## src/rtl/jctr_sequencer_if.sv

```systemverilog
// Command/status bundle between the run controller and its host.
// The master issues commands and watches status; the slave is the sequencer.
interface jctr_sequencer_if #(
    parameter int unsigned WIDTH = 4,
    parameter int unsigned CNT_W = 8
) ();
    logic             start;
    logic             mode;
    logic             dir;
    logic             cont;
    logic [CNT_W-1:0] steps;
    logic             hold;
    logic             abort;
    logic [WIDTH-1:0] out;
    logic             busy;
    logic             step;
    logic             done;

    modport master (
        output start, mode, dir, cont, steps, hold, abort,
        input  out, busy, step, done
    );

    modport slave (
        input  start, mode, dir, cont, steps, hold, abort,
        output out, busy, step, done
    );
endinterface

```

## src/rtl/jctr_sequencer.sv

```systemverilog
// Run controller for a ring/Johnson shift counter: latches a command, then
// performs exactly the requested number of shifts with pause and abort.
module jctr_sequencer #(
    parameter int unsigned WIDTH = 4,
    parameter int unsigned CNT_W = 8
) (
    input logic            clk,
    input logic            rstn,
    jctr_sequencer_if.slave bus
);

    typedef enum logic [1:0] {StIdle, StRun, StPause, StDone} state_e;

    state_e           state_q, state_d;
    logic [WIDTH-1:0] out_q, out_d;
    logic [CNT_W-1:0] remaining_q, remaining_d;
    logic             mode_q, mode_d;
    logic             dir_q, dir_d;
    logic             step_q, step_d;
    logic [WIDTH-1:0] shifted;

    always_comb begin
        shifted = out_q;
        unique case ({mode_q, dir_q})
            2'b00:   shifted = {out_q[WIDTH-2:0], out_q[WIDTH-1]};
            2'b01:   shifted = {out_q[0], out_q[WIDTH-1:1]};
            2'b10:   shifted = {out_q[WIDTH-2:0], ~out_q[WIDTH-1]};
            default: shifted = {~out_q[0], out_q[WIDTH-1:1]};
        endcase
    end

    always_comb begin
        state_d     = state_q;
        out_d       = out_q;
        remaining_d = remaining_q;
        mode_d      = mode_q;
        dir_d       = dir_q;
        step_d      = 1'b0;
        unique case (state_q)
            StIdle: begin
                if (bus.start) begin
                    if (bus.steps != '0) begin
                        state_d     = StRun;
                        mode_d      = bus.mode;
                        dir_d       = bus.dir;
                        remaining_d = bus.steps;
                        if (!bus.cont) begin
                            out_d = bus.mode ? '0 : {{(WIDTH-1){1'b0}}, 1'b1};
                        end
                    end else begin
                        // Zero-length run completes without touching the counter.
                        state_d = StDone;
                    end
                end
            end
            StRun: begin
                if (bus.abort) begin
                    state_d     = StIdle;
                    remaining_d = '0;
                end else if (bus.hold) begin
                    state_d = StPause;
                end else begin
                    out_d       = shifted;
                    step_d      = 1'b1;
                    remaining_d = remaining_q - 1'b1;
                    if (remaining_q == {{(CNT_W-1){1'b0}}, 1'b1}) begin
                        state_d = StDone;
                    end
                end
            end
            StPause: begin
                if (bus.abort) begin
                    state_d     = StIdle;
                    remaining_d = '0;
                end else if (!bus.hold) begin
                    state_d = StRun;
                end
            end
            StDone: begin
                state_d = StIdle;
            end
            default: begin
                state_d = StIdle;
            end
        endcase
    end

    always_ff @(posedge clk or negedge rstn) begin
        if (!rstn) begin
            state_q     <= StIdle;
            out_q       <= '0;
            remaining_q <= '0;
            mode_q      <= 1'b0;
            dir_q       <= 1'b0;
            step_q      <= 1'b0;
        end else begin
            state_q     <= state_d;
            out_q       <= out_d;
            remaining_q <= remaining_d;
            mode_q      <= mode_d;
            dir_q       <= dir_d;
            step_q      <= step_d;
        end
    end

    assign bus.out  = out_q;
    assign bus.busy = (state_q == StRun) || (state_q == StPause);
    assign bus.step = step_q;
    assign bus.done = (state_q == StDone);

endmodule

```

## src/flat_wrapper.sv

```systemverilog
// flat-port wrapper written by rule: the top's interface ports become plain ports
module jctr_sequencer_flat 
#(
    parameter int unsigned WIDTH = 4,
    parameter int unsigned CNT_W = 8
)
  (clk, rstn, bus_start, bus_mode, bus_dir, bus_cont, bus_steps, bus_hold, bus_abort, bus_out, bus_busy, bus_step, bus_done);
  jctr_sequencer_if #(.WIDTH(WIDTH), .CNT_W(CNT_W)) bus_i ();
  input logic clk;
  input logic rstn;
  input wire logic [$bits(bus_i.start)-1:0] bus_start;
  input wire logic [$bits(bus_i.mode)-1:0] bus_mode;
  input wire logic [$bits(bus_i.dir)-1:0] bus_dir;
  input wire logic [$bits(bus_i.cont)-1:0] bus_cont;
  input wire logic [$bits(bus_i.steps)-1:0] bus_steps;
  input wire logic [$bits(bus_i.hold)-1:0] bus_hold;
  input wire logic [$bits(bus_i.abort)-1:0] bus_abort;
  output wire logic [$bits(bus_i.out)-1:0] bus_out;
  output wire logic [$bits(bus_i.busy)-1:0] bus_busy;
  output wire logic [$bits(bus_i.step)-1:0] bus_step;
  output wire logic [$bits(bus_i.done)-1:0] bus_done;
  assign bus_i.start = bus_start;
  assign bus_i.mode = bus_mode;
  assign bus_i.dir = bus_dir;
  assign bus_i.cont = bus_cont;
  assign bus_i.steps = bus_steps;
  assign bus_i.hold = bus_hold;
  assign bus_i.abort = bus_abort;
  assign bus_out = bus_i.out;
  assign bus_busy = bus_i.busy;
  assign bus_step = bus_i.step;
  assign bus_done = bus_i.done;
  jctr_sequencer #(.WIDTH(WIDTH), .CNT_W(CNT_W)) u_core (.clk(clk), .rstn(rstn), .bus(bus_i));
endmodule
```

## config.mk

```make
export PLATFORM = asap7
export DESIGN_NAME = jctr_sequencer_flat
export DESIGN_NICKNAME = d
export VERILOG_FILES = /design/src/rtl/jctr_sequencer_if.sv /design/src/rtl/jctr_sequencer.sv /design/src/flat_wrapper.sv
export SDC_FILE = /design/constraint.sdc
export NUM_CORES = 1
export LEC_CHECK = 0
export BUFFER_PORTS_ARGS = -buffer_cell BUFx2_ASAP7_75t_R
export CAP_MARGIN = 20
export CORE_UTILIZATION = 40
export CORNER = TC
export CTS_BUF_LIST = BUFx8_ASAP7_75t_R
export DETAILED_ROUTE_END_ITERATION = 16
export SLEW_MARGIN = 15
export SYNTH_ARGS = -nofsm -noshare
export SYNTH_HDL_FRONTEND = slang
export SYNTH_SLANG_ARGS = --single-unit
export TNS_END_PERCENT = 20
```

## constraint.sdc

```tcl
# times in ps, capacitances in fF
create_clock -name clk -period 800 [get_ports clk]
set_clock_uncertainty 20 [all_clocks]
set_input_delay 240 -clock clk [delete_from_list [all_inputs] [get_ports clk]]
set_output_delay 240 -clock clk [all_outputs]
set_load 5 [all_outputs]
```

==> results of run 1 <==
[layer usage]
layer | vias up | share of wire [%]
M7 | - | 0
M6 | 0 | 0
M5 | 0 | 4.9
M4 | 14 | 11
M3 | 75 | 50
M2 | 666 | 34
M1 | 486 | -
[flip-flops by register name, summed over array words and instances (netlist names)]
name / cells
u_core.bus.step: 1
u_core.bus.out: 4
u_core.remaining_q: 8
u_core.mode_q: 1
u_core.state_q: 2
u_core.dir_q: 1
[worst paths after layout]
kind	from	endpoint	slack [ps]	cells past startpoint
worst max-delay path	u_core.state_q[1]	bus_busy	287	3
worst min-delay path	u_core.remaining_q[6]	u_core.remaining_q[6]	52	2
worst max register to register	u_core.state_q[1]	u_core.remaining_q[7]	476	5
worst min register to register	u_core.remaining_q[6]	u_core.remaining_q[6]	52	2
max in group asynchronous	rstn	u_core.remaining_q[4]	558	1
min in group asynchronous	rstn	u_core.bus.out[2]	183	1
[per-stage QoR]
step                setup slack (ps)  power, mW  utilization, %
floorplan                      335.9    0.09080               -
detailed placement             314.4    0.09515           48.89
global route                   279.6     0.1210           50.37
finish                         286.8     0.1166           50.37
global placement               318.3    0.09451           48.89
CTS                            286.9     0.1169           50.37
[critical path, delay by kind of cell (launching register included)]
family    cells  cell delay [ps]
xor+xnor      1               61
buf+inv       2               42
flops         1              103
[logic make-up (layout without fill, tap and decap cells)]
family / count (synthesis) / count (layout) / share of synthesized area (%)
AO/OA/AOI/OAI: 47 / 47 / 29.89
other: 1 / 17 / 0.2653
XOR/XNOR: 3 / 3 / 2.918
buffers and inverters: 19 / 38 / 7.958
AND/OR/NAND/NOR: 35 / 35 / 19.89
flip-flops: 17 / 17 / 39.08
[power groups by stage]
stage | sequential (mW) | combinational (mW) | clock (mW)
floorplan | 0.0402 | 0.0506 | 0
global placement | 0.0441 | 0.0504 | 0
detailed placement | 0.0441 | 0.0510 | 0
CTS | 0.0437 | 0.0511 | 0.0221
global route | 0.0446 | 0.0535 | 0.0228
finish | 0.0437 | 0.0510 | 0.0218
[placed cells by master, fill, tap and decap left out, types with 3 or more instances in the layout]
master / n
AO21x1_ASAP7_75t_R: 22
BUFx2_ASAP7_75t_R: 22
DFFASRHQNx1_ASAP7_75t_R: 17
TIEHIx1_ASAP7_75t_R: 17
INVx1_ASAP7_75t_R: 12
NOR2x1_ASAP7_75t_R: 12
AOI21x1_ASAP7_75t_R: 7
AO32x1_ASAP7_75t_R: 6
AND3x1_ASAP7_75t_R: 5
AND2x2_ASAP7_75t_R: 5
OA21x2_ASAP7_75t_R: 4
AND4x1_ASAP7_75t_R: 4
XNOR2x2_ASAP7_75t_R: 3
BUFx8_ASAP7_75t_R: 3
[cell type report]
| cell class | count | area [µm²] | share of cell area [%] |
|---|---|---|---|
| multi-input combinational | 85 | 8.690 | 43.60 |
| tap | 46 | 1.341 | 6.730 |
| inverter | 12 | 0.5249 | 2.633 |
| sequential | 17 | 6.444 | 32.33 |
| clock inverter | 1 | 0.05832 | 0.2926 |
| timing repair buffer | 22 | 1.604 | 8.047 |
| tie | 17 | 0.7436 | 3.731 |
| clock buffer | 3 | 0.5249 | 2.633 |
==> results.ini, run 1 <==
[logic_synthesis]
syn_inst = 122
yosys_register_bits = 17
ys_async_rst_share_pct = 100.0
yosys-top-cells-area = DFFASRHQNx1_ASAP7_75t_R (39%), AO21x1_ASAP7_75t_R (12%), NOR2x1_ASAP7_75t_R (6.4%)
synthFlopType = DFFASRHQNx1_ASAP7_75t_R
post_synth.cell_area_avg_um2 = 0.1352
synth.distinct_cells = 28
synth_commonest_cells = AO21x1_ASAP7_75t_R (22), DFFASRHQNx1_ASAP7_75t_R (17), INVx1_ASAP7_75t_R (12), NOR2x1_ASAP7_75t_R (12), AOI21x1_ASAP7_75t_R (7)
post_synth_instance_area_um2 = 16.49
synthDominantAreaCellType = DFFASRHQNx1_ASAP7_75t_R
synth_top_cell_area_share_pct = 39.08
synthMostInstantiatedCell = AO21x1_ASAP7_75t_R
ys.warnings.count = 1
synth_seq_area_share_pct = 39.08

[clock_network]
cts_root_buffer = BUFx8_ASAP7_75t_R
cts-resized-gates = 0
tritoncts_clock_tree = built
h-tree-depth = 1
path_clk_slew_ps = 15
cts_inserted_buffers = 3
clock_tree.buffer_depth = 2
clock_sinks = 17
cts_setup_buffers = 0
clock_latency_on_the_worst_skew_pair_ps = 44
ctsHoldBuffers = 0

[floorplanning]
floorplan.die.width_um = 8.420
coreArea_um2 = 39.57
dieArea_um2 = 70.90
placement_rows = 23
chipHeight_um = 8.420
initial_core_util_pct = 41.67
number_of_placed_i_o_pins = 23

[routing]
totalWireLength_um = 325
ant_nets = 0
route.detailed.vias_per_inst = 6.113
m4_length_um = 36
dr.first_iter.drc_count = 19
drt_first_pass_iters = 2
drt-wirelength-per-cell_um = 1.601
detailroute.via_count = 1241
m3WireLength_um = 162
drt_drc_violations_left = 0
route.layer.m2.wl_um = 110

[pwr]
power_density_mw_per_mm2 = 5849
swShare_pct = 40.11
clockPowerShare_pct = 18.7
static-leakage-power_nw = 12.73
vdd.ir_drop.worst_mv = 1.606
seq_power_share_pct = 37.5
cellInternalPower_mw = 0.06980
power_switching_mw = 0.04676
share_comb_of_total_power_pct = 43.8

[placed_design]
port_buffers = 22
dpl-instance-area_um2 = 19.35
hpwlAfterDp_um = 246.2
gp_congestion = 0.4767
place.detailed.instances = 199

[sta]
aggregate_negative_setup_slack_ps = 0
fmax_mhz = 1948
slew-limit-headroom_pct = 65.16
setup_viol = 0
maxSlewViolCount = 0
shortest_clock_period_the_worst_path_allows_after_layout_ps = 513.2
timing.hold.ws_ps = 52.48
hold_viol_final = 0
transition_at_the_pin_with_the_smallest_max_transition_slack_ps = 111.5
rsz0062_at_grt = no
fin_crit_sh_pct = 64.15

[final_layout]
n_antenna_cell = 0
layout-drive-gt1-share_pct = 28.03
final_cell_area_um2 = 19.93
fillers = 236
area_growth_pct = 20.87
post_layout_nonfiller_instances = 203
design.final.nets = 174

[global_route]
grtUsageTotal_pct = 6.036
grt_first_pass_wirelength_um = 534
grt_pass1_vias = 1220
grtUsagem3_pct = 12.51
grt_start_max_net_pins = 18
busiest_layer = M2
grtUsagem2_pct = 12.54
use_m4_pct = 2.161
global_route.overflow_total = 0

[setup_path]
critical_path.endpoint_type = primary output
worst_ep_required_time_ps = 540
slowest_delay_ps = 103
cpMaxStageDelayCell = DFFASRHQNx1_ASAP7_75t_R
timing.critical_path.fanout_max = 13
cp_data_arrival_time_ps = 253
crit_path_start_kind = register
timing.critical_path.cells = XNOR2x2, INVx1, BUFx2
crit_type = register to primary output

[min_path]
hold_path.class = register to register

[run]
max-cap-violations = 0

[outcome]
status = finished clean

Power figures use the tool's default switching activity.
==> run 2, diff against run 1 <==
==> constraint.sdc (replaced) <==
# times in ps, capacitances in fF
create_clock -name clk -period 420 [get_ports clk]
set_clock_uncertainty 20 [all_clocks]
set_input_delay 126 -clock clk [delete_from_list [all_inputs] [get_ports clk]]
set_output_delay 126 -clock clk [all_outputs]
set_load 5 [all_outputs]
==> run 2 against run 1 <==
Effect of this change:
- wire length rose by 1.8%
- hold slack got worse by 0.29 ps
- cell count rose by 0.99%
- power rose by 92%
- die area did not move
==> results.ini, run 2 (synthesized netlist as in run 1, its figures left out) <==
[setup_path]
crit-reg2reg-capture = u_core.remaining_q[7]  ; unchanged
critical_path.endpoint_type = primary output  ; unchanged
cp_data_arrival_time_ps = 205  ; was 253 ps
crit_type = register to primary output  ; unchanged
worstRegToRegCells = 6  ; was 5
r2r_slack_ps = 118  ; was 476 ps
worst_r2r_startpoint = u_core.state_q[1]  ; unchanged
worst_ep_required_time_ps = 274  ; was 540 ps
crit_path_start_kind = register  ; unchanged
timing.critical_path.fanout_max = 9  ; was 13

[sta]
shortest_clock_period_the_worst_path_allows_after_layout_ps = 350.9
maxSlewViolCount = 0  ; unchanged
rsz0062_at_grt = no  ; unchanged
transition_at_the_pin_with_the_smallest_max_transition_slack_ps = 86.41  ; was 111.5 ps
setup_slack_ps = 69.09  ; was 286.8 ps
aggregate_negative_setup_slack_ps = 0  ; unchanged
slew-limit-headroom_pct = 73.00  ; was 65.16%
hold_viol_final = 0  ; unchanged
setup_viol = 0  ; unchanged
fmax_mhz = 2850
fin_crit_sh_pct = 83.55

[global_route]
grtUsageTotal_pct = 5.950  ; was 6.036%
grt_pass1_vias = 1214  ; was 1220
global_route.overflow_total = 0  ; unchanged
grt_start_max_net_pins = 18  ; unchanged
grt_first_pass_wirelength_um = 529  ; was 534 µm

[routing]
route.detailed.vias_per_inst = 6.302  ; was 6.113
totalWireLength_um = 331  ; was 325 µm
ant_nets = 0  ; unchanged
detailroute.via_count = 1292  ; was 1241
dr.first_iter.drc_count = 28  ; was 19
drt-wirelength-per-cell_um = 1.615  ; was 1.601 µm
drt_drc_violations_left = 0  ; unchanged
routed.top_layer = M5  ; unchanged
m4_length_um = 26  ; was 36 µm
drt_first_pass_iters = 2  ; unchanged
route.layer.m2.wl_um = 126  ; was 110 µm
m3WireLength_um = 164  ; was 162 µm

[pwr]
seq_power_share_pct = 36.0  ; was 37.5%
static-leakage-power_nw = 12.99  ; was 12.73 nW
cellInternalPower_mw = 0.1339  ; was 0.06980 mW
power_density_mw_per_mm2 = 11130  ; was 5849 mW/mm²
swShare_pct = 40.09  ; was 40.11%
power_switching_mw = 0.08960  ; was 0.04676 mW
vdd.ir_drop.worst_mv = 2.897  ; was 1.606 mV
clockPowerShare_pct = 18.3  ; was 18.7%
share_comb_of_total_power_pct = 45.6  ; was 43.8%

[placed_design]
port_buffers = 22  ; unchanged
hpwlAfterDp_um = 248.1  ; was 246.2 µm
gp_congestion = 0.4749  ; was 0.4767
post-place-ws_ps = 49.17  ; was 314.4 ps
place.detailed.instances = 201  ; was 199

[floorplanning]
number_of_placed_i_o_pins = 23  ; unchanged
dieArea_um2 = 70.90  ; unchanged
coreArea_um2 = 39.57  ; unchanged
chipHeight_um = 8.420  ; unchanged
floorplan.die.width_um = 8.420  ; unchanged
initial_core_util_pct = 41.67  ; unchanged
placement_rows = 23  ; unchanged

[final_layout]
n_antenna_cell = 0  ; unchanged
number_of_flip_flops_under_the_largest_register_name = 8  ; unchanged
fillers = 224  ; was 236
multi_input_comb_area_um2 = 8.690  ; unchanged
design.final.nets = 176  ; was 174
registers.top_by_ff_count = u_core.remaining_q  ; unchanged
layout-drive-gt1-share_pct = 28.30  ; was 28.03%
register_area_um2 = 6.444  ; unchanged
post_layout_nonfiller_instances = 205  ; was 203
area_growth_pct = 21.84  ; was 20.87%
final_cell_mix = AO21x1_ASAP7_75t_R (22), BUFx2_ASAP7_75t_R (22), DFFASRHQNx1_ASAP7_75t_R (17), TIEHIx1_ASAP7_75t_R (17), INVx1_ASAP7_75t_R (13)  ; was AO21x1_ASAP7_75t_R (22), BUFx2_ASAP7_75t_R (22), DFFASRHQNx1_ASAP7_75t_R (17), TIEHIx1_ASAP7_75t_R (17)

[clock_network]
ctsHoldBuffers = 0  ; unchanged
cts_setup_buffers = 0  ; unchanged
cts_inserted_buffers = 3  ; unchanged
cts_root_buffer = BUFx8_ASAP7_75t_R  ; unchanged
clock_tree.buffer_depth = 2  ; unchanged
tritoncts_clock_tree = built  ; unchanged
h-tree-depth = 1  ; unchanged
cts-resized-gates = 0  ; unchanged
clock_sinks = 17  ; unchanged
path_clk_slew_ps = 14  ; was 15 ps
clock_latency_on_the_worst_skew_pair_ps = 44  ; about the same

[min_path]
hold_path_end = u_core.remaining_q[6]  ; unchanged
min_delay_path_depth = 2  ; unchanged
min-delay-start = u_core.remaining_q[6]  ; unchanged
hold_path.class = register to register  ; unchanged

[outcome]
status = finished clean  ; unchanged

[run]
max-cap-violations = 0  ; unchanged

==> run 2: changes by cell type in the layout (fill, tap and decap cells not counted) <==
cell	delta
BUFx3_ASAP7_75t_R	+2
INVx2_ASAP7_75t_R	-1
INVx1_ASAP7_75t_R	+1
==> run 2: per-stage QoR <==
| step | hold WS (ps) | utilization [%] | power (mW) | cell area (µm²) |
|---|---|---|---|---|
| after floorplan | 49.81 | - | 0.1730 | 17.19 |
| after global placement | 51.78 | 49.34 | 0.1813 | 19.52 |
| after detailed placement | 52.86 | 49.34 | 0.1827 | 19.52 |
| after CTS | 52.79 | 50.77 | 0.2239 | 20.09 |
| after global routing | 53.99 | 50.77 | 0.2310 | 20.09 |
| final | 52.18 | 50.77 | 0.2235 | 20.09 |
==> run 2: power groups by stage <==
stage	Sequential, mW	Clock [mW]	Combinational, mW
6_report	0.0806	0.0410	0.102
5_1_grt	0.0820	0.0424	0.107
4_1_cts	0.0806	0.0416	0.102
3_5_place_dp	0.0813	0	0.101
3_3_place_gp	0.0813	0	0.100
2_1_floorplan	0.0765	0	0.0964
==> run 2: cell type report <==
| class | instances | area share (%) |
|---|---|---|
| Clock inverter | 1 | 0.2177 |
| Multi-Input combinational cell | 85 | 43.25 |
| Inverter | 12 | 2.612 |
| Clock buffer | 3 | 2.612 |
| Tap cell | 46 | 6.676 |
| Timing Repair Buffer | 24 | 8.853 |
| Tie cell | 17 | 3.701 |
| Sequential cell | 17 | 32.08 |
==> run 2: worst max-delay path by stage <==
stage	end	slack [ps]	from
6_report	bus_busy	69	u_core.state_q[0]
5_1_grt	bus_busy	65	u_core.state_q[0]
4_1_cts	bus_busy	71	u_core.state_q[0]
3_5_place_dp	u_core.remaining_q[4]	49	bus_steps[0]
3_3_place_gp	u_core.remaining_q[1]	53	bus_steps[3]
2_1_floorplan	u_core.remaining_q[3]	70	bus_steps[3]
==> run 2: critical path, cell delays in order (launching register included) <==
cell,delay (ps)
DFFASRHQNx1_ASAP7_75t_R,64
XNOR2x2_ASAP7_75t_R,52
INVx1_ASAP7_75t_R,14
BUFx2_ASAP7_75t_R,28
==> run 2: per-layer routing <==
metal  GRT usage (%)  vias up
M7                 0        -
M6                 0        0
M5             2.016        0
M4             2.101       14
M3             12.64       58
M2             12.25      730
M1                 -      490
==> run 3, diff against run 2 <==
--- a/config.mk
+++ b/config.mk
@@ -5,6 +5,7 @@
 export SDC_FILE = /design/constraint.sdc
 export NUM_CORES = 1
 export LEC_CHECK = 0
+export ABC_AREA = 1
 export BUFFER_PORTS_ARGS = -buffer_cell BUFx2_ASAP7_75t_R
 export CAP_MARGIN = 20
 export CORE_UTILIZATION = 40
==> constraint.sdc (replaced) <==
# times in ps, capacitances in fF
create_clock -name clk -period 330 [get_ports clk]
set_clock_uncertainty 20 [all_clocks]
set_input_delay 99 -clock clk [delete_from_list [all_inputs] [get_ports clk]]
set_output_delay 99 -clock clk [all_outputs]
set_load 5 [all_outputs]
==> run 3 against run 2 <==
Effect of this change:
- wire length increased by 16%
- largest power group unchanged
- first-iteration DRC count unchanged
- register-to-register slack got worse by 80 ps
- clock power increased by 26%
- area after synthesis increased by 33%
- critical path depth increased by 2
- non-clock buffer count increased by 7
- via count increased by 18%
- sequential power increased by 74%
- critical path type unchanged
- sequential share of layout area decreased by 8.1 points
==> results.ini, run 3 <==
[logic_synthesis]
synth.distinct_cells = 24  ; was 28
ys.warnings.count = 1  ; unchanged
synth_commonest_cells = AOI21x1_ASAP7_75t_R (22), NOR2x1_ASAP7_75t_R (22), INVx1_ASAP7_75t_R (20)  ; was AO21x1_ASAP7_75t_R (22), DFFASRHQNx1_ASAP7_75t_R (17), INVx1_ASAP7_75t_R (12), NOR2x1_ASAP7_75t_R (12), AOI21x1_ASAP7_75t_R (7)
synthFlopType = DFFASRHQNx1_ASAP7_75t_R  ; unchanged
syn_inst = 169  ; was 122
yosys-top-cells-area = DFFASRHQNx1_ASAP7_75t_R (29%), AOI21x1_ASAP7_75t_R (12%), OAI21x1_ASAP7_75t_R (10%)  ; was DFFASRHQNx1_ASAP7_75t_R (39%), AO21x1_ASAP7_75t_R (12%), NOR2x1_ASAP7_75t_R (6.4%)
post_synth.cell_area_avg_um2 = 0.1298  ; was 0.1352 µm²
post_synth_instance_area_um2 = 21.93  ; was 16.49 µm²
ys_async_rst_share_pct = 100.0  ; unchanged
synth_top_cell_area_share_pct = 29.39  ; was 39.08%
yosys_register_bits = 17  ; unchanged
synthDominantAreaCellType = DFFASRHQNx1_ASAP7_75t_R  ; unchanged
synth_seq_area_share_pct = 29.39  ; was 39.08%

[clock_network]
path_clk_slew_ps = 14  ; about the same
clock_latency_on_the_worst_skew_pair_ps = 44  ; about the same
cts_root_buffer = BUFx8_ASAP7_75t_R  ; unchanged
cts_inserted_buffers = 3  ; unchanged
h-tree-depth = 1  ; unchanged
tritoncts_clock_tree = built  ; unchanged
ctsHoldBuffers = 0  ; unchanged
clock_tree.buffer_depth = 2  ; unchanged
clock_sinks = 17  ; unchanged

[final_layout]
final_cell_mix = NOR2x1_ASAP7_75t_R (22), AOI21x1_ASAP7_75t_R (22), INVx1_ASAP7_75t_R (21), BUFx2_ASAP7_75t_R (21), OAI21x1_ASAP7_75t_R (19)  ; was AO21x1_ASAP7_75t_R (22), BUFx2_ASAP7_75t_R (22), DFFASRHQNx1_ASAP7_75t_R (17), TIEHIx1_ASAP7_75t_R (17), INVx1_ASAP7_75t_R (13)
layout-drive-gt1-share_pct = 30.14  ; was 28.30%
registers.top_by_ff_count = u_core.remaining_q  ; unchanged
design.final.nets = 236  ; was 176
n_antenna_cell = 0  ; unchanged
register_area_um2 = 6.444  ; unchanged
post-route-util_pct = 50.27  ; was 50.77%
final_cell_area_um2 = 26.91  ; was 20.09 µm²
post_layout_nonfiller_instances = 273  ; was 205
fillers = 309  ; was 224
multi_input_comb_area_um2 = 13.76  ; was 8.690 µm²
number_of_flip_flops_under_the_largest_register_name = 8  ; unchanged
area_growth_pct = 22.74  ; was 21.84%

[routing]
dr.first_iter.drc_count = 28  ; unchanged
route.detailed.vias_per_inst = 5.590  ; was 6.302
drt_drc_violations_left = 0  ; unchanged
drt_first_pass_iters = 2  ; unchanged
ant_nets = 0  ; unchanged
drt-wirelength-per-cell_um = 1.407  ; was 1.615 µm
totalWireLength_um = 384  ; was 331 µm
detailroute.via_count = 1526  ; was 1292

[setup_path]
critical_path.endpoint_type = primary output  ; unchanged
timing.critical_path.fanout_max = 4  ; was 9
worst_ep_required_time_ps = 211  ; was 274 ps
path_delay_family = flip-flops  ; unchanged
cpMaxStageDelayCell = DFFASRHQNx1_ASAP7_75t_R  ; unchanged
slowest_delay_ps = 78  ; was 64 ps
cpMostUsedCell = NOR2x1_ASAP7_75t_R
crit_path_start_kind = register  ; unchanged
critical_path_buf_inv_count = 3  ; was 2
cp_data_arrival_time_ps = 205  ; about the same
r2r_slack_ps = 38  ; was 118 ps
worst_r2r_startpoint = u_core.state_q[0]  ; was u_core.state_q[1]
crit_type = register to primary output  ; unchanged
timing.critical_path.cells = INVx3, NOR2x1, NOR2x1, INVx1, BUFx3  ; was XNOR2x2, INVx1, BUFx2
worstRegToRegCells = 8  ; was 6
crit-reg2reg-capture = u_core.remaining_q[1]  ; was u_core.remaining_q[7]

[sta]
hold_viol_final = 0  ; unchanged
setup_viol = 0  ; unchanged
slew-limit-headroom_pct = 75.27  ; was 73.00%
aggregate_negative_setup_slack_ps = 0  ; unchanged
shortest_clock_period_the_worst_path_allows_after_layout_ps = 323.9
fmax_mhz = 3088
maxSlewViolCount = 0  ; unchanged
transition_at_the_pin_with_the_smallest_max_transition_slack_ps = 79.13  ; was 86.41 ps
fin_crit_sh_pct = 98.14

[pwr]
static-leakage-power_nw = 17.03  ; was 12.99 nW
power_mw = 0.5780  ; was 0.2235 mW
power_density_mw_per_mm2 = 21480  ; was 11130 mW/mm²
vdd.ir_drop.worst_mv = 3.836  ; was 2.897 mV

[floorplanning]
initial_core_util_pct = 40.96  ; was 41.67%
chipHeight_um = 9.404  ; was 8.420 µm
floorplan.die.width_um = 9.404  ; was 8.420 µm
coreArea_um2 = 53.54  ; was 39.57 µm²
placement_rows = 27  ; was 23
number_of_placed_i_o_pins = 23  ; unchanged
dieArea_um2 = 88.44  ; was 70.90 µm²

[global_route]
grt_first_pass_wirelength_um = 688  ; was 529 µm
grt_pass1_vias = 1507  ; was 1214
grtUsageTotal_pct = 6.044  ; was 5.950%
grt_start_max_net_pins = 18  ; unchanged
global_route.overflow_total = 0  ; unchanged

[min_path]
hold_path.class = input port to asynchronous set/reset pin  ; was register to register

[placed_design]
dpl-instance-area_um2 = 25.98  ; was 19.52 µm²
place.detailed.instances = 265  ; was 201
hpwlAfterDp_um = 335.7  ; was 248.1 µm
port_buffers = 22  ; unchanged
gp_congestion = 0.5814  ; was 0.4749

[outcome]
status = finished clean  ; unchanged

[run]
max-cap-violations = 0  ; unchanged

-- run 3: changes by cell type after synthesis, sizes merged, moves of 4 or more --
cell    delta
INV       +16
AO21      -18
NAND2     +17
NOR2      +15
XOR2       +4
AND2       +5
OAI21     +17
AND4       -4
OA21       -4
AOI211     +5
AND3       -4
AOI21     +15
AO32       -6
BUF        -6
-- run 3: how the worst max path moves through the flow --
stage,startpoint,end,depth (start not counted)
2_1_floorplan,u_core.state_q[0],bus_busy,3
3_3_place_gp,bus_steps[2],u_core.mode_q,7
3_5_place_dp,bus_steps[2],u_core.bus.out[3],7
4_1_cts,u_core.state_q[1],bus_busy,5
5_1_grt,u_core.state_q[1],bus_busy,5
6_report,u_core.state_q[1],bus_busy,5
-- run 3: area by class of cell --
type                    instances  share of cell area [%]
clock buffers                   3                   1.950
clock inverters                 1                  0.1625
inverters                      28                   5.255
multi-input cells             122                   51.14
flip-flops and latches         17                   23.94
well taps                      54                   5.850
tie cells                      17                   2.763
repair buffers                 31                   8.938
-- run 3: routing by layer --
layer  wire length [µm]  share of wire [%]  GRT usage, %
M3                  193                 50         12.01
M4                   26                6.8         1.816
M5                   11                2.9         1.704
M6                    0                  0             0
M2                  153                 40         13.83
M7                    0                  0             0
-- run 3: cell families after synthesis --
family	count (synthesis)	synth area share, %
buffers and inverters	29	7.646
flip-flops	17	29.39
AO/OA/AOI/OAI	53	29.39
XOR/XNOR	5	3.657
AND/OR/NAND/NOR	64	29.72
other	1	0.1995
-- run 3: metrics by stage --
stage          setup WS [ps]  hold slack [ps]
2_1_floorplan          6.411            42.92
3_3_place_gp           26.88            47.57
3_5_place_dp           24.47            48.40
4_1_cts                1.390            43.87
5_1_grt              -0.1515            44.62
6_report               6.147            43.16
-- run 3: what timing repair did --
action	4_1_cts	5_1_grt
setup endpoints to repair	1	1
pin swaps	0	0
setup buffers	3	1
gates resized for setup	0	1
-- run 3: worst register-to-register path, stage by stage (launching register included) --
cell,delay [ps]
DFFASRHQNx1_ASAP7_75t_R,76
BUFx3_ASAP7_75t_R,34
NAND2x2_ASAP7_75t_R,30
NOR2x2_ASAP7_75t_R,22
INVx2_ASAP7_75t_R,13
NAND2x2_ASAP7_75t_R,22
NOR2x2_ASAP7_75t_R,26
INVx3_ASAP7_75t_R,17
OAI21x1_ASAP7_75t_R,15
-- run 3: report_power, final --
part | total [mW] | switching (mW) | internal (mW)
logic | 0.386 | 0.237 | 0.150
clock network | 0.0517 | 0.0203 | 0.0315
registers | 0.140 | 0.0370 | 0.103
total | 0.578 | 0.294 | 0.284
